This design was run with a modified .lib file in place of the original IHP SG13G2 PDK's. Gate delays, capacitances and power were changed (see the excerpt below), so these are not the results of the original IHP SG13G2. The PDK's .lef, .gds and wire RC files are unchanged.

==> src/rtl/injection_module_sync.sv <==
// Fault-injection wrapper around y = (a & b) | (e & f).
// A faulty copy of the function can have one net forced (stuck-at-0,
// stuck-at-1 or bit-flip). A fault-free golden copy runs alongside it.
// Both results are registered, compared, and mismatching cycles are counted
// in a saturating counter.
module injection_module_sync #(
  parameter int CNT_W   = 16,
  parameter bit SYNC_IN = 1'b1
) (
  input  logic             clk,
  input  logic             rst_n,
  input  logic             a,
  input  logic             b,
  input  logic             e,
  input  logic             f,
  input  logic             inj_en,
  input  logic [2:0]       inj_sel,
  input  logic [1:0]       inj_mode,
  input  logic             cnt_clr,
  output logic             y,
  output logic             y_golden,
  output logic             mismatch,
  output logic             fault_active,
  output logic [CNT_W-1:0] mismatch_cnt
);

  // Net indices used by inj_sel.
  localparam logic [2:0] SEL_A    = 3'd0;
  localparam logic [2:0] SEL_B    = 3'd1;
  localparam logic [2:0] SEL_E    = 3'd2;
  localparam logic [2:0] SEL_F    = 3'd3;
  localparam logic [2:0] SEL_N1   = 3'd4;
  localparam logic [2:0] SEL_N2   = 3'd5;
  localparam logic [2:0] SEL_Y    = 3'd6;
  localparam logic [2:0] SEL_NONE = 3'd7;

  localparam logic [CNT_W-1:0] CNT_MAX = {CNT_W{1'b1}};
  localparam logic [CNT_W-1:0] CNT_ONE = CNT_W'(1);

  // Fault operator: 1 = stuck-at-0, 2 = stuck-at-1, 3 = invert, 0 = pass.
  function automatic logic fault_op(input logic x, input logic [1:0] mode);
    logic res;
    case (mode)
      2'd1:    res = 1'b0;
      2'd2:    res = 1'b1;
      2'd3:    res = ~x;
      default: res = x;
    endcase
    return res;
  endfunction

  // Applies the fault operator only on the net currently targeted.
  function automatic logic net_op(input logic x, input logic apply,
                                  input logic [2:0] sel, input logic [2:0] net,
                                  input logic [1:0] mode);
    logic res;
    if (apply && (sel == net)) begin
      res = fault_op(x, mode);
    end else begin
      res = x;
    end
    return res;
  endfunction

  logic w_ra, w_rb, w_re, w_rf;
  logic w_apply;
  logic w_fa, w_fb, w_fe, w_ff;
  logic w_fn1, w_fn2, w_fy;
  logic w_gy;

  generate
    if (SYNC_IN) begin : g_sync_in
      logic r_a, r_b, r_e, r_f;

      // Capture the function inputs once per clock.
      always_ff @(posedge clk or negedge rst_n) begin
        if (!rst_n) begin
          r_a <= 1'b0;
          r_b <= 1'b0;
          r_e <= 1'b0;
          r_f <= 1'b0;
        end else begin
          r_a <= a;
          r_b <= b;
          r_e <= e;
          r_f <= f;
        end
      end

      assign w_ra = r_a;
      assign w_rb = r_b;
      assign w_re = r_e;
      assign w_rf = r_f;
    end else begin : g_comb_in
      assign w_ra = a;
      assign w_rb = b;
      assign w_re = e;
      assign w_rf = f;
    end
  endgenerate

  // Faulty and golden evaluation; a fault on an inner net propagates downstream.
  always_comb begin
    w_apply = inj_en & (inj_sel != SEL_NONE) & (inj_mode != 2'd0);
    w_fa    = net_op(w_ra, w_apply, inj_sel, SEL_A, inj_mode);
    w_fb    = net_op(w_rb, w_apply, inj_sel, SEL_B, inj_mode);
    w_fe    = net_op(w_re, w_apply, inj_sel, SEL_E, inj_mode);
    w_ff    = net_op(w_rf, w_apply, inj_sel, SEL_F, inj_mode);
    w_fn1   = net_op(w_fa & w_fb, w_apply, inj_sel, SEL_N1, inj_mode);
    w_fn2   = net_op(w_fe & w_ff, w_apply, inj_sel, SEL_N2, inj_mode);
    w_fy    = net_op(w_fn1 | w_fn2, w_apply, inj_sel, SEL_Y, inj_mode);
    w_gy    = (w_ra & w_rb) | (w_re & w_rf);
  end

  logic             r_y, r_y_golden, r_mismatch, r_fault_active;
  logic [CNT_W-1:0] r_cnt;

  // Register both paths, their comparison and the injection status.
  always_ff @(posedge clk or negedge rst_n) begin
    if (!rst_n) begin
      r_y            <= 1'b0;
      r_y_golden     <= 1'b0;
      r_mismatch     <= 1'b0;
      r_fault_active <= 1'b0;
    end else begin
      r_y            <= w_fy;
      r_y_golden     <= w_gy;
      r_mismatch     <= (w_fy != w_gy);
      r_fault_active <= w_apply;
    end
  end

  // Saturating count of registered mismatches; clear wins over increment.
  always_ff @(posedge clk or negedge rst_n) begin
    if (!rst_n) begin
      r_cnt <= '0;
    end else if (cnt_clr) begin
      r_cnt <= '0;
    end else if (r_mismatch && (r_cnt != CNT_MAX)) begin
      r_cnt <= r_cnt + CNT_ONE;
    end else begin
      r_cnt <= r_cnt;
    end
  end

  assign y            = r_y;
  assign y_golden     = r_y_golden;
  assign mismatch     = r_mismatch;
  assign fault_active = r_fault_active;
  assign mismatch_cnt = r_cnt;

endmodule

==> config.mk <==
export PLATFORM = ihp-sg13g2
export DESIGN_NAME = injection_module_sync
export DESIGN_NICKNAME = d
export VERILOG_FILES = /design/src/rtl/injection_module_sync.sv
export SDC_FILE = /design/constraint.sdc
export NUM_CORES = 1
export LEC_CHECK = 0
export BUFFER_PORTS_ARGS = -buffer_cell sg13g2_buf_2
export CORE_MARGIN = 20
export CORE_UTILIZATION = 50
export CTS_BUF_LIST = sg13g2_buf_16
export DETAILED_ROUTE_END_ITERATION = 16
export GPL_ROUTABILITY_DRIVEN = 0
export LIB_FILES = /design/modified/sg13g2_stdcell_typ_1p20V_25C.lib
export PLACE_DENSITY = 0.8
export SYNTH_ARGS = -nofsm -noshare
export SYNTH_HDL_FRONTEND = slang
export SYNTH_SLANG_ARGS = --single-unit
==> constraint.sdc <==
create_clock -name clk -period 1.1 [get_ports clk]
set_input_delay 0.165 -clock clk [delete_from_list [all_inputs] [get_ports clk]]
set_output_delay 0.165 -clock clk [all_outputs]
set_load 0.02 [all_outputs]
==> ihp-sg13g2_excerpts/config.mk <==
# Some lines of ihp-sg13g2/config.mk
# The design's config.mk overrides what is set with ?=.
export DONT_USE_CELLS += \
sg13g2_lgcp_1 \
sg13g2_sighold \
sg13g2_slgcp_1 \
sg13g2_dfrbp_2
export CORE_MARGIN ?= 17.5
export PLACE_DENSITY ?= 0.65
export MIN_ROUTING_LAYER    ?= Metal2
export MAX_ROUTING_LAYER    ?= Metal5
==> ihp-sg13g2_excerpts/tech.lef <==
# Some lines of ihp-sg13g2/lef/sg13g2_tech.lef
LAYER Metal1
  TYPE ROUTING ;
  DIRECTION HORIZONTAL ;
  PITCH 0.42 ;
  WIDTH 0.16 ;
END Metal1
LAYER Metal2
  TYPE ROUTING ;
  DIRECTION VERTICAL ;
  PITCH 0.48 ;
  WIDTH 0.20 ;
END Metal2
LAYER Metal3
  TYPE ROUTING ;
  DIRECTION HORIZONTAL ;
  PITCH 0.42 ;
  WIDTH 0.20 ;
END Metal3
LAYER Metal4
  TYPE ROUTING ;
  DIRECTION VERTICAL ;
  PITCH 0.48 ;
  WIDTH 0.20 ;
END Metal4
LAYER Metal5
  TYPE ROUTING ;
  DIRECTION HORIZONTAL ;
  PITCH 0.42 ;
  WIDTH 0.20 ;
END Metal5
# Some lines of ihp-sg13g2/lef/sg13g2_stdcell.lef
SITE CoreSite
  CLASS CORE ;
  SIZE 0.48 BY 3.78 ;
END CoreSite
==> ihp-sg13g2_excerpts/setRC.tcl <==
# Some lines of ihp-sg13g2/setRC.tcl
# kohm/um and pF/um, for estimates until the routed wires are extracted.
set_layer_rc -layer Metal2 -resistance 2.53519E-03 -capacitance 1.69121E-04
set_layer_rc -layer Metal3 -resistance 1.54329E-03 -capacitance 1.82832E-04
set_layer_rc -layer Metal4 -resistance 6.31424E-04 -capacitance 1.66454E-04
set_layer_rc -layer Metal5 -resistance 6.84051E-04 -capacitance 8.57431E-05
set_wire_rc -signal -resistance 2.07259E-03 -capacitance 1.73072E-04
set_wire_rc -clock -resistance 2.48603E-03 -capacitance 1.44812E-04
==> ihp-sg13g2_excerpts/modified/cells.lib <==
/* Modified .lib (not the original IHP SG13G2 values) */
/* Excerpt of the modified library that the flow read. Cells: for some kinds of gate, the type with
   the most total area after synthesis (run 1). It also covers part of the worst setup path after
   synthesis (run 1). Delay tables are given for some arcs of that path, cut to the rows and columns
   near its slews and loads. Of an arc's conditions, only those that set its delay on the path are
   kept. The other tables are samples, cut to their first index points. Everything else is left out.
   */
/* /design/modified/sg13g2_stdcell_typ_1p20V_25C.lib (modified) */
library (sg13g2_stdcell_typ_1p20V_25C) {
  delay_model : table_lookup;
  capacitive_load_unit (1,pf);
  leakage_power_unit : "1pW";
  time_unit : "1ns";
  voltage_unit : "1V";
  nom_voltage : 1.2;
  power_lut_template (POWER_7x7ds1) {
    variable_1 : input_transition_time;
    variable_2 : total_output_net_capacitance;
  }
  lu_table_template (TIMING_DELAY_7x7ds1) {
    variable_1 : input_net_transition;
    variable_2 : total_output_net_capacitance;
  }
  power_lut_template (passive_POWER_7x1ds1) {
    variable_1 : input_transition_time;
  }
  cell (sg13g2_a21oi_1) {
    area : 9.072;
    cell_leakage_power : 325.115;
    pin (Y) {
      direction : "output";
      function : "!((A1*A2)+B1)";
      timing () {
        related_pin : "A1";
        timing_sense : negative_unate;
        timing_type : combinational;
        cell_rise (TIMING_DELAY_7x7ds1) {
          index_1 ("0.0186, 0.0966, 0.174");
          index_2 ("0.001, 0.0234, 0.039");
          values ( \
            "0.0492557, 0.187638, 0.282173", \
            "0.0762802, 0.22172, 0.3167", \
            "0.0910734, 0.250375, 0.346563" \
          );
        }
      }
    }
    pin (A1) {
      direction : "input";
      capacitance : 0.00274267;
      rise_capacitance : 0.00271719;
      fall_capacitance : 0.00276815;
    }
    pin (A2) {
      direction : "input";
      capacitance : 0.00277504;
      rise_capacitance : 0.0028172;
      fall_capacitance : 0.00273288;
    }
    pin (B1) {
      direction : "input";
      capacitance : 0.00261924;
      rise_capacitance : 0.00268341;
      fall_capacitance : 0.00255509;
    }
  }
  cell (sg13g2_and2_1) {
    area : 9.072;
    cell_leakage_power : 284.853;
    pin (X) {
      direction : "output";
      function : "(A*B)";
      timing () {
        related_pin : "A";
        timing_sense : positive_unate;
        timing_type : combinational;
        cell_rise (TIMING_DELAY_7x7ds1) {
          index_1 ("0.0186, 0.0966");
          index_2 ("0.001, 0.0234, 0.039");
          values ( \
            "0.0576788, 0.117521, 0.155543", \
            "0.0856839, 0.146373, 0.184329" \
          );
        }
      }
    }
    pin (A) {
      direction : "input";
      capacitance : 0.00177979;
      rise_capacitance : 0.00178106;
      fall_capacitance : 0.00177852;
    }
    pin (B) {
      direction : "input";
      capacitance : 0.00177528;
      rise_capacitance : 0.00181265;
      fall_capacitance : 0.00173792;
    }
  }
  cell (sg13g2_buf_1) {
    area : 7.2576;
    cell_leakage_power : 214.015;
    pin (X) {
      direction : "output";
      function : "A";
      timing () {
        related_pin : "A";
        timing_sense : positive_unate;
        timing_type : combinational;
        cell_rise (TIMING_DELAY_7x7ds1) {
          index_1 ("0.0186, 0.0966");
          index_2 ("0.001, 0.0234");
          values ( \
            "0.0357846, 0.0830268", \
            "0.0597415, 0.107444" \
          );
        }
      }
    }
    pin (A) {
      direction : "input";
      capacitance : 0.00185598;
      rise_capacitance : 0.00188004;
      fall_capacitance : 0.00183192;
    }
  }
  cell (sg13g2_dfrbpq_1) {
    area : 48.9888;
    cell_leakage_power : 1414.13;
    pin (Q) {
      direction : "output";
      function : "IQ";
      timing () {
        related_pin : "CLK";
        timing_sense : non_unate;
        timing_type : rising_edge;
        cell_rise (TIMING_DELAY_7x7ds1) {
          index_1 ("0.0186, 0.0966");
          index_2 ("0.0234, 0.039");
          values ( \
            "0.228203, 0.272818", \
            "0.267493, 0.312228" \
          );
        }
      }
    }
    pin (CLK) {
      direction : "input";
      capacitance : 0.00191108;
      rise_capacitance : 0.00204885;
      fall_capacitance : 0.00175034;
      internal_power () {
        rise_power (passive_POWER_7x1ds1) {
          index_1 ("0.0186, 0.0966, 0.174");
          values ( \
            "0.0196633, 0.0189757, 0.0190227" \
          );
        }
      }
    }
    pin (D) {
      direction : "input";
      capacitance : 0.000979538;
      rise_capacitance : 0.000972576;
      fall_capacitance : 0.000986507;
    }
    pin (RESET_B) {
      direction : "input";
      capacitance : 0.0035098;
      rise_capacitance : 0.00351665;
      fall_capacitance : 0.00350408;
    }
    ff (IQ,IQN) {
      clear : "RESET_B'";
      clocked_on : "CLK";
      next_state : "D";
    }
  }
  cell (sg13g2_inv_1) {
    area : 5.4432;
    cell_leakage_power : 89.4645;
    pin (Y) {
      direction : "output";
      function : "!(A)";
      timing () {
        related_pin : "A";
        timing_sense : negative_unate;
        timing_type : combinational;
        cell_rise (TIMING_DELAY_7x7ds1) {
          index_1 ("0.0186, 0.0966");
          index_2 ("0.001, 0.0234, 0.039");
          values ( \
            "0.0203591, 0.0840479, 0.126856", \
            "0.0394351, 0.126105, 0.170619" \
          );
        }
      }
    }
    pin (A) {
      direction : "input";
      capacitance : 0.00215059;
      rise_capacitance : 0.0021894;
      fall_capacitance : 0.00211178;
    }
  }
  cell (sg13g2_mux2_1) {
    area : 18.144;
    cell_leakage_power : 541.946;
    pin (X) {
      direction : "output";
      function : "(!S*A0)+(S*A1)";
      timing () {
        related_pin : "S";
        timing_sense : positive_unate;
        timing_type : combinational;
        when : "(!A0 * A1)";
        cell_fall (TIMING_DELAY_7x7ds1) {
          index_1 ("0.0186, 0.0966, 0.174");
          index_2 ("0.001, 0.0234");
          values ( \
            "0.0779263, 0.125354", \
            "0.0998784, 0.14747", \
            "0.115695, 0.164256" \
          );
        }
      }
    }
    pin (A0) {
      direction : "input";
      capacitance : 0.00225225;
      rise_capacitance : 0.00228664;
      fall_capacitance : 0.00221784;
    }
    pin (A1) {
      direction : "input";
      capacitance : 0.00233653;
      rise_capacitance : 0.00237079;
      fall_capacitance : 0.00230228;
    }
    pin (S) {
      direction : "input";
      capacitance : 0.00409075;
      rise_capacitance : 0.00412824;
      fall_capacitance : 0.00405326;
    }
  }
  cell (sg13g2_nand3_1) {
    area : 9.072;
    cell_leakage_power : 231.04;
    pin (Y) {
      direction : "output";
      function : "!(A*B*C)";
    }
    pin (A) {
      direction : "input";
      capacitance : 0.00195824;
      rise_capacitance : 0.0019827;
      fall_capacitance : 0.00193378;
    }
    pin (B) {
      direction : "input";
      capacitance : 0.00204645;
      rise_capacitance : 0.00211814;
      fall_capacitance : 0.00197477;
    }
    pin (C) {
      direction : "input";
      capacitance : 0.00202584;
      rise_capacitance : 0.00210817;
      fall_capacitance : 0.0019435;
    }
  }
  cell (sg13g2_nand4_1) {
    area : 10.8864;
    pin (Y) {
      direction : "output";
      function : "!(A*B*C*D)";
      timing () {
        related_pin : "C";
        timing_sense : negative_unate;
        timing_type : combinational;
        cell_fall (TIMING_DELAY_7x7ds1) {
          index_1 ("0.0966, 0.174");
          index_2 ("0.001, 0.0234, 0.039");
          values ( \
            "0.112179, 0.307199, 0.438728", \
            "0.131356, 0.335092, 0.467363" \
          );
        }
      }
    }
    pin (A) {
      direction : "input";
      capacitance : 0.0019523;
      rise_capacitance : 0.00197368;
      fall_capacitance : 0.00193091;
    }
    pin (B) {
      direction : "input";
      capacitance : 0.00204703;
      rise_capacitance : 0.00211275;
      fall_capacitance : 0.00198131;
    }
    pin (C) {
      direction : "input";
      capacitance : 0.00205977;
      rise_capacitance : 0.00213413;
      fall_capacitance : 0.00198541;
    }
    pin (D) {
      direction : "input";
      capacitance : 0.00203955;
      rise_capacitance : 0.00212246;
      fall_capacitance : 0.00195665;
    }
  }
  cell (sg13g2_nor2_1) {
    area : 7.2576;
    cell_leakage_power : 116.922;
    pin (Y) {
      direction : "output";
      function : "!(A+B)";
      internal_power () {
        related_pin : "B";
        rise_power (POWER_7x7ds1) {
          index_1 ("0.0186, 0.0966");
          index_2 ("0.001, 0.0234, 0.039");
          values ( \
            "0.00313466, 0.00372097, 0.00372449", \
            "0.0030176, 0.00336552, 0.00341536" \
          );
        }
      }
    }
    pin (A) {
      direction : "input";
      capacitance : 0.00285824;
      rise_capacitance : 0.00283145;
      fall_capacitance : 0.00288503;
    }
    pin (B) {
      direction : "input";
      capacitance : 0.00274392;
      rise_capacitance : 0.0028132;
      fall_capacitance : 0.00267462;
    }
  }
  cell (sg13g2_nor2_2) {
    area : 10.8864;
    pin (Y) {
      direction : "output";
      function : "!(A+B)";
      timing () {
        related_pin : "A";
        timing_sense : negative_unate;
        timing_type : combinational;
        cell_rise (TIMING_DELAY_7x7ds1) {
          index_1 ("0.0966, 0.174");
          index_2 ("0.001, 0.0234, 0.039");
          values ( \
            "0.0552007, 0.12047, 0.161085", \
            "0.0656396, 0.141442, 0.184426" \
          );
        }
      }
      timing () {
        related_pin : "B";
        timing_sense : negative_unate;
        timing_type : combinational;
        cell_rise (TIMING_DELAY_7x7ds1) {
          index_1 ("0.0186, 0.0966");
          index_2 ("0.001, 0.0234");
          values ( \
            "0.0273336, 0.0873991", \
            "0.0453947, 0.117253" \
          );
        }
      }
    }
    pin (A) {
      direction : "input";
      capacitance : 0.00545512;
      rise_capacitance : 0.00541214;
      fall_capacitance : 0.0054981;
    }
    pin (B) {
      direction : "input";
      capacitance : 0.00526806;
      rise_capacitance : 0.00540605;
      fall_capacitance : 0.00513006;
    }
  }
  cell (sg13g2_o21ai_1) {
    area : 9.072;
    cell_leakage_power : 355.858;
    pin (Y) {
      direction : "output";
      function : "!((A1+A2)*B1)";
      timing () {
        related_pin : "A1";
        timing_sense : negative_unate;
        timing_type : combinational;
        cell_rise (TIMING_DELAY_7x7ds1) {
          index_1 ("0.0186, 0.0966, 0.174");
          index_2 ("0.001, 0.0234, 0.039");
          values ( \
            "0.0474575, 0.158775, 0.234999", \
            "0.0676973, 0.181783, 0.258207", \
            "0.0808576, 0.201473, 0.278177" \
          );
        }
      }
      internal_power () {
        related_pin : "B1";
        rise_power (POWER_7x7ds1) {
          index_1 ("0.0186, 0.0966, 0.174");
          index_2 ("0.001, 0.0234, 0.039");
          values ( \
            "0.00319336, 0.00416174, 0.00414737", \
            "0.00290417, 0.00371669, 0.00379017", \
            "0.00318376, 0.00344392, 0.00370104" \
          );
        }
      }
    }
    pin (A1) {
      direction : "input";
      capacitance : 0.00323669;
      rise_capacitance : 0.00332561;
      fall_capacitance : 0.00314776;
    }
    pin (A2) {
      direction : "input";
      capacitance : 0.00320698;
      rise_capacitance : 0.00338644;
      fall_capacitance : 0.00302751;
    }
    pin (B1) {
      direction : "input";
      capacitance : 0.00308124;
      rise_capacitance : 0.00316764;
      fall_capacitance : 0.00299485;
    }
  }
  cell (sg13g2_or3_2) {
    area : 14.5152;
    cell_leakage_power : 320.324;
    pin (X) {
      direction : "output";
      function : "(A+B+C)";
      timing () {
        related_pin : "A";
        timing_sense : positive_unate;
        timing_type : combinational;
        cell_rise (TIMING_DELAY_7x7ds1) {
          index_1 ("0.0186, 0.0966, 0.174");
          index_2 ("0.001, 0.0468, 0.078");
          values ( \
            "0.049894, 0.0992444, 0.128676", \
            "0.0792242, 0.129048, 0.158394", \
            "0.100238, 0.151421, 0.180682" \
          );
        }
      }
    }
    pin (A) {
      direction : "input";
      capacitance : 0.00230126;
      rise_capacitance : 0.00230864;
      fall_capacitance : 0.00229388;
    }
    pin (B) {
      direction : "input";
      capacitance : 0.00224417;
      rise_capacitance : 0.00227513;
      fall_capacitance : 0.00221321;
    }
    pin (C) {
      direction : "input";
      capacitance : 0.00213307;
      rise_capacitance : 0.00222055;
      fall_capacitance : 0.00204559;
    }
  }
  cell (sg13g2_xnor2_1) {
    area : 14.5152;
    cell_leakage_power : 317.47;
    pin (Y) {
      direction : "output";
      function : "!(A^B)";
      timing () {
        related_pin : "A";
        timing_sense : non_unate;
        timing_type : combinational;
        cell_rise (TIMING_DELAY_7x7ds1) {
          index_1 ("0.0186, 0.0966, 0.174");
          index_2 ("0.001, 0.0234, 0.039");
          values ( \
            "0.0369893, 0.126762, 0.187916", \
            "0.0557177, 0.148636, 0.210038", \
            "0.0673521, 0.16753, 0.229461" \
          );
        }
      }
    }
    pin (A) {
      direction : "input";
      capacitance : 0.00500339;
      rise_capacitance : 0.00503293;
      fall_capacitance : 0.00497385;
    }
    pin (B) {
      direction : "input";
      capacitance : 0.0045286;
      rise_capacitance : 0.00454755;
      fall_capacitance : 0.00450964;
    }
  }
}
The following results are with the modified .lib, not the original.
# After elaboration in Yosys (flattened, before gate mapping)
# Cells that the tools add are included.
# W data, S select, Z words.
op_classes:
  n_lt_le_gt_ge: 0
  mux: 16
  div: 0
  n_bitwise: 15
  n_reduce_logical: 11
  n_eq_ne: 12
  mul: 0
  shifts: 0
  addsub: 1
ops:
  columns: ["op", "n"]
  rows:
  - ["$mux W16", 2]
  - ["$pmux W1 S3", 7]
  - ["$add A16 B1 Y16 const B", 1]
  - ["$ne A16 B16 Y1 const B", 1]
  - ["$eq A3 B3 Y1 const B", 3]
  - ["$logic_and A1 B1 Y1", 8]
  - ["$mux W1", 7]
  - ["$not A1 Y1", 7]
  - ["$and A1 B1 Y1", 6]
  - ["$eq A3 B2 Y1 const B", 2]
  - ["$eq A2 B2 Y1 const B", 2]
  - ["$reduce_bool A2 Y1", 2]
  - ["$eq A3 B1 Y1 const B", 1]
  - ["$logic_not A3 Y1", 1]
  - ["$ne A3 B3 Y1 const B", 1]
  - ["$eq A2 B1 Y1 const B", 1]
  - ["$or A1 B1 Y1", 2]
  - ["$ne A1 B1 Y1", 1]
word_totals:
  ff_bits: 24
  mem_bits_ro: 0
  elab_cells: 64
  out_inout_bits: 20
  input_bits: 13
  memories: 0
  ramBits: 0
  latch_bits: 0

# Depth between registers and ports, before layout
# Gate-level depths: netlist (run 1).
logic_depth:
  depth_word: 14
  depth_mapped: 6
  ltp_nobuf: 5

# Least setup slack after synthesis (run 1)
# OpenSTA, ideal clock, no wires.
synth_path:
  kind: "register to register"
  start: "register r_cnt[1] (netlist: mismatch_cnt[1])"
  end: "register r_cnt[14] (netlist: mismatch_cnt[14])"
  setup_slack_ns: 0.119
  setup_time_ns: 0.121
  t_arrival_ns: 0.861
  n_path_buf: 0
  period_less_slack_ns: 0.981
  path_stages_with_launch: 6
  required_time_ns: 0.979
  cell_sequence: "dfrbpq_1 -> nand4_1 -> nor2_2 -> nand4_1 -> mux2_1 -> nor2_2"
synth_via:
  elab_chain_cells: 3
  elab_cells_between_ends: 6
  classes_between: "1 x add/sub; 1 x eq/ne; 2 x mux; 2 x reduce/logical"
synth_lines:
  columns: ["item", "line_no", "text"]
  rows:
  - ["start, declared", "116", "logic [CNT_W-1:0] r_cnt;"]
  - ["start signal, assigned", "140", "r_cnt <= r_cnt + CNT_ONE;"]
  - ["start signal, assigned", "142", "r_cnt <= r_cnt;"]
  - ["$add A16 B1 Y16 / $ne A16 B16 Y1 (equally long branches)", "140, 139", null]
  - ["$mux W16 / $logic_and A1 B1 Y1 (equally long branches)", "139", "end else if (r_mismatch && (r_cnt != CNT_MAX)) begin"]
  - ["$mux W16 / $reduce_bool A2 Y1 (equally long branches)", null, null]
# Several ways; a longest one is shown, not always the timed one. The select of a mux whose other input is x is not followed.
# A chain may end at the register's enable or synchronous reset.

# Worst setup path after layout (run 1)
layout_path:
  start: "register r_cnt[3] (netlist: mismatch_cnt[3])"
  end: "register r_cnt[15] (netlist: mismatch_cnt[15])"
# The elaborated chain is that of the path after synthesis.

# The excerpt's cells in the synthesized netlist (run 1)
synth_cells_by_type:
  columns: ["cell", "n", "area_um2"]
  rows:
  - ["dfrbpq_1", 24, 1175.7]
  - ["nor2_1", 16, 116.1]
  - ["o21ai_1", 12, 108.9]
  - ["xnor2_1", 6, 87.1]
  - ["mux2_1", 4, 72.6]
  - ["nand3_1", 8, 72.6]
  - ["a21oi_1", 6, 54.4]
  - ["and2_1", 6, 54.4]
  - ["inv_1", 8, 43.5]
  - ["nand4_1", 4, 43.5]
  - ["nor2_2", 3, 32.7]
  - ["buf_1", 3, 21.8]
  - ["or3_2", 1, 14.5]
  - ["other types (12)", 32, 330.1]
  - ["total", 133, 2228.0]

# Cell delays on the worst setup path before layout (run 1)
# OpenSTA, ideal clock, no wires.
synth_launch:
  kind: "register to register"
  launch_clock_arrival_ns: 0.0000
synth_arcs:
  columns: ["cell", "arc", "edge_in_out", "input_slew_ns", "output_load_pF", "arc_delay_ns"]
  rows:
  - ["dfrbpq_1", "CLK -> Q", "rise -> rise", 0.0000, 0.0330, 0.2463]
  - ["nand4_1", "C -> Y", "rise -> fall", 0.1458, 0.0106, 0.2103]
  - ["nor2_2", "A -> Y", "fall -> rise", 0.1724, 0.0104, 0.0972]
  - ["nand4_1", "D -> Y", "rise -> fall", 0.0692, 0.0071, 0.1590]
  - ["mux2_1", "S -> X", "fall -> fall", 0.1412, 0.0051, 0.1179]
  - ["nor2_2", "B -> Y", "fall -> rise", 0.0302, 0.0010, 0.0300]
synth_capture:
  t_arrival_ns: 0.8606
  required_time_ns: 0.9793
  setup_slack_ns: 0.1186

The following results are with the modified .lib, not the original.
==> metrics.cfg, run 1 <==
[outcome]
outcome = completed

[yosys]
syn-cell-area_um2 = 2230
synth.distinct_cells = 25
syn_inst = 133
synth_top_area_share_pct = 52.8
ys_ff_latch = 24
synth_area_leader_cell = dfrbpq_1
ys_warn_count = 1
ys_seq_area_share_pct = 52.8
ys.flop_type = dfrbpq_1
syn_area_per_cell_um2 = 16.8
synth_area_leaders = dfrbpq_1 53%, nor2_1 5.2%, o21ai_1 4.9%
syn-num-nets = 146

[cells_and_area]
final_cell_mix = 33 x buf_2, 24 x dfrbpq_1, 16 x nor2_1
layout.nets = 189
regArea_um2 = 1180
fillCellCount = 183
layout_commonest_cell = buf_2
multi_input_area_um2 = 987
drive_above_1_share_pct = 25.3
final_core_util_pct = 69.3
fin_area_um2 = 2780
areaGrowthSynthToFinish_pct = 24.6
diodes = 0

[drt]
num_vias = 1052
dr.pass1.iters = 4
drc_errors = 0
wl_per_cell_um = 22.8
ant_nets = 0
drt_iter0_markers = 75
wirelength_um = 3970
routed_via_density = 6.05

[setup_path]
path_class = reg2reg
critPathBufInv = 0
cp-end-kind = flip-flop
crit_path_top_delay_cell = dfrbpq_1
worstPathArrival_ns = 0.98
cpPeakStageDelay_ns = 0.22
cp_top_family = simple AND/OR/NAND/NOR gates
r2r_cells = 5
critical_path_required_ns = 1.07
startpoint_type = flip-flop
path_max_fanout = 6
crit_chain = nand3_1 > nor2_2 > nand4_1 > o21ai_1 > and2_1
r2r-end = mismatch_cnt[15]
r2r_setup_slack_ns = 0.1
r2r-start = mismatch_cnt[3]

[clock_tree]
clkTransAtPathRegs_ns = 0.01
clkLatencyLatePin_ns = 0.09
cts_tree = done
numCtsBuffers = 5
cts_max_path_buffers = 2
clkSinkCount = 24
cts_max_level = 2
root_buffer = buf_16

[sta]
timing.setup.tns_ns = 0
hold_ws_ns = 0.148
fmax_mhz = 996
slew_violations = 0
min_period_ns = 1.00
slew-limit-headroom_pct = 93.1
rsz0062_at_grt = false
finalHoldViolCount = 0
drv_fanout = 0
period_share_pct = 91.3
setup_violations = 0
worst_slew_pin_slew_ns = 0.173
skew_ns = 0.000835

[die]
dieWidth_um = 107
tapCellCount = 0
num_rows = 16
boundaryPins = 33
fp.dieArea_um2 = 11400
initial_core_util_pct = 55.6
coreArea_um2 = 4010
die_h_um = 107

[hold_path]
hold_path_startpoint = a
hold_end = g_sync_in.r_a
whs_path_depth = 1
hold_class = in2reg

[placed_design]
io_buffers = 32
hpwl_um = 3220
dpl-instance-area_um2 = 2540

[global_route]
antenna_found_initial = 0
grt_pass1_wl_um = 6520
grt_max_degree = 9
grt_pass1_vias = 1062
gr-usage-all-layers_pct = 5.36
overflow = 0

[power]
powerDensity_nw_per_um2 = 1150
leakage_nw = 237
ir_worst_vdd_v = 0.0117

[job]
cap_violations = 0

worst max path at each step:
stage | slack, ns | to | cells after the start | from
6_report | 0.1 | mismatch_cnt[15] | 5 | mismatch_cnt[3]
5_1_grt | 0.008 | mismatch_cnt[15] | 5 | mismatch_cnt[3]
4_1_cts | 0.05 | mismatch_cnt[15] | 5 | mismatch
3_5_place_dp | 0.07 | mismatch_cnt[15] | 5 | mismatch
3_3_place_gp | 0.16 | mismatch_cnt[10] | 5 | mismatch
2_1_floorplan | 0.12 | mismatch_cnt[14] | 5 | mismatch_cnt[1]
worst register-to-register path: cells and delay by family, from the launching register on:
| family | cells | stage delay, ns |
|---|---|---|
| AND/OR/NAND/NOR | 4 | 0.58 |
| flip-flops | 1 | 0.22 |
| AO/OA/AOI/OAI | 1 | 0.08 |
flip-flops by register name (all words and copies together), names as in the netlist:
signal         cells
g_sync_in.r_b      1
y                  1
mismatch           1
g_sync_in.r_a      1
g_sync_in.r_f      1
y_golden           1
fault_active       1
g_sync_in.r_e      1
mismatch_cnt      16
cells by family (layout without fill, tap and decap cells):
| group | Yosys count | in the layout | share of synthesized area [%] |
|---|---|---|---|
| and+or+nand+nor | 65 | 65 | 27.2 |
| DFF | 24 | 24 | 52.8 |
| AOI/OAI and AO/OA | 23 | 23 | 9.93 |
| buffers and inverters | 11 | 52 | 2.93 |
| xor gates and xnor gates | 6 | 6 | 3.91 |
| muxes | 4 | 4 | 3.26 |
cells in the mapped netlist, drive strengths merged, types with 4 or more instances:
cell	count
nor3	4
nand3	8
dfrbpq	24
mux2	4
xnor2	6
nand4	4
a21oi	6
nor2	19
o21ai	12
and4	4
nor2b	6
inv	8
and2	6
nand2	7
layer usage:
metal	up-vias	track usage, %	wire length (µm)
Metal4	0	0	165
Metal5	-	0	0
Metal3	28	8.49	1740
Metal1	564	-	-
Metal2	460	13.6	2060
per-stage QoR:
| step | worst slack (ns) | power (mW) | instances |
|---|---|---|---|
| after detailed placement | 0.0652 | 2.31 | 168 |
| after global routing | 0.00834 | 3.26 | 174 |
| after CTS | 0.0544 | 3.21 | 173 |
| after global placement | 0.156 | 2.30 | 168 |
| final | 0.0956 | 3.19 | 174 |
| after floorplan | 0.119 | 2.25 | 133 |
report_power, final:
part,internal (mW),switching (mW)
clock network,0.694,0.198
registers,2.16,0.00957
logic,0.0631,0.0668
final cells by class:
type	instances	share of cell area [%]
multi-input combinational	98	35.6
clock buffer	5	8.17
timing repair buffer	39	12.4
inverter	8	1.57
sequential	24	42.4
timing repair:
action / 4_1_cts / 5_1_grt
hold buffers: 0 / 0
endpoints found under the setup margin: 0 / 3
gates resized for setup: 0 / 0
setup buffers: 0 / 1
No activity file was read; power rests on OpenSTA's default activity.
==> run 2: changes to the inputs <==
Settings changed: RECOVER_POWER set to 50.
The following results are with the modified .lib, not the original.
==> metrics.cfg, run 2 (synthesis gave the netlist of run 1 again) <==
[outcome]
outcome = completed

[drt]
ant_nets = 0
dr.pass1.iters = 4
num_vias = 1055
wl_per_cell_um = 22.8
wirelength_um = 3970
routed_via_density = 6.06
drt_iter0_markers = 67
drc_errors = 0

[placed_design]
hpwl_um = 3220
io_buffers = 32

[hold_path]
hold_class = in2reg
hold_end = g_sync_in.r_a
whs_path_depth = 1
hold_path_startpoint = a

[cells_and_area]
final_core_util_pct = 68.9
layout_commonest_cell = buf_2
drive_above_1_share_pct = 20.7
diodes = 0
regArea_um2 = 1180
multi_input_area_um2 = 987
largest_reg_flops = 16
areaGrowthSynthToFinish_pct = 23.9
final_cell_mix = 25 x buf_2, 24 x dfrbpq_1, 16 x nor2_1
layout.nets = 189
fillCellCount = 189

[job]
cap_violations = 0

[sta]
skew_ns = 0.000850
min_period_ns = 1.00
setup_violations = 0
drv_fanout = 0
rsz0062_at_grt = false
slew-limit-headroom_pct = 93.1
timing.setup.tns_ns = 0
period_share_pct = 91.1
worst_slew_pin_slew_ns = 0.174
fmax_mhz = 998
slew_violations = 0
finalHoldViolCount = 0

[setup_path]
worstPathArrival_ns = 0.97
crit_chain = nand3_1 > nor2_2 > nand4_1 > o21ai_1 > and2_1
critPathBufInv = 0
startpoint_type = flip-flop
r2r-start = mismatch_cnt[3]
r2r_setup_slack_ns = 0.1
crit_path_top_delay_cell = dfrbpq_1
r2r-end = mismatch_cnt[15]
path_max_fanout = 6
cpPeakStageDelay_ns = 0.22
r2r_cells = 5
critical_path_required_ns = 1.07
cp_top_family = simple AND/OR/NAND/NOR gates
path_class = reg2reg
cp-end-kind = flip-flop

[clock_tree]
numCtsBuffers = 5
root_buffer = buf_16
cts_resized = 0
clkLatencyLatePin_ns = 0.09
cts_max_path_buffers = 2
post-cts-setup-buffers = 0
cts_max_level = 2
holdBufCountCts = 0
clkTransAtPathRegs_ns = 0.01
clkSinkCount = 24
cts_tree = done

[die]
fp.dieArea_um2 = 11400
boundaryPins = 33
num_rows = 16
dieWidth_um = 107
die_h_um = 107
coreArea_um2 = 4010
tapCellCount = 0
initial_core_util_pct = 55.6

[power]
powerDensity_nw_per_um2 = 1150
leakage_nw = 236
ir_worst_vdd_v = 0.0118

[global_route]
grt-busiest-layer = Metal2
grt_pass1_vias = 1062
grt_util_metal4_pct = 0
gr-usage-metal2_pct = 13.6
use_metal3_pct = 8.49
overflow = 0
grt_pass1_wl_um = 6520
antenna_found_initial = 0
gr-usage-all-layers_pct = 5.36
grt_max_degree = 9

==> run 2: cell count changes in the layout (fill, tap and decap cells not counted) <==
cell and delta:
buf_2 -8, buf_1 +8
==> run 2: final cells by class <==
class	instances	share of cell area, %
Sequential cell	24	42.6
Multi-Input combinational cell	98	35.7
Timing Repair Buffer	39	11.9
Clock buffer	5	8.21
Inverter	8	1.58
==> run 2: worst max-delay path by stage <==
stage	startpoint	end	slack (ns)	cells past startpoint
final	mismatch_cnt[3]	mismatch_cnt[15]	0.1	5
after detailed placement	mismatch	mismatch_cnt[15]	0.07	5
after CTS	mismatch	mismatch_cnt[15]	0.05	5
after floorplan	mismatch_cnt[1]	mismatch_cnt[14]	0.12	5
after global routing	mismatch_cnt[3]	mismatch_cnt[15]	0.008	5
after global placement	mismatch	mismatch_cnt[10]	0.16	5
==> run 2: worst reg2reg max path: cells and delay by family (launching register included) <==
kind / cells / stage delay, ns
simple gates: 4 / 0.58
compound gates: 1 / 0.08
flops: 1 / 0.22
==> run 2: layer usage <==
metal / wire, µm / vias to the layer above
Metal2: 2130 / 465
Metal3: 1730 / 26
Metal5: 0 / -
Metal4: 109 / 0
Metal1: - / 564
==> run 2: per-stage QoR <==
stage	instance area [µm²]	hold WS (ns)	std cells	total power, mW	setup slack (ns)
after floorplan	2230	0.198	133	2.25	0.119
after global placement	2540	0.240	168	2.30	0.156
after detailed placement	2540	0.241	168	2.31	0.0652
after CTS	2770	0.144	173	3.21	0.0544
after global routing	2760	0.143	174	3.25	0.00834
final	2760	0.149	174	3.19	0.0980
==> run 2: power by group <==
group | total (mW) | switching (mW) | internal [mW]
Clock | 0.890 | 0.196 | 0.693
Combinational | 0.127 | 0.0669 | 0.0604
Sequential | 2.17 | 0.00948 | 2.16
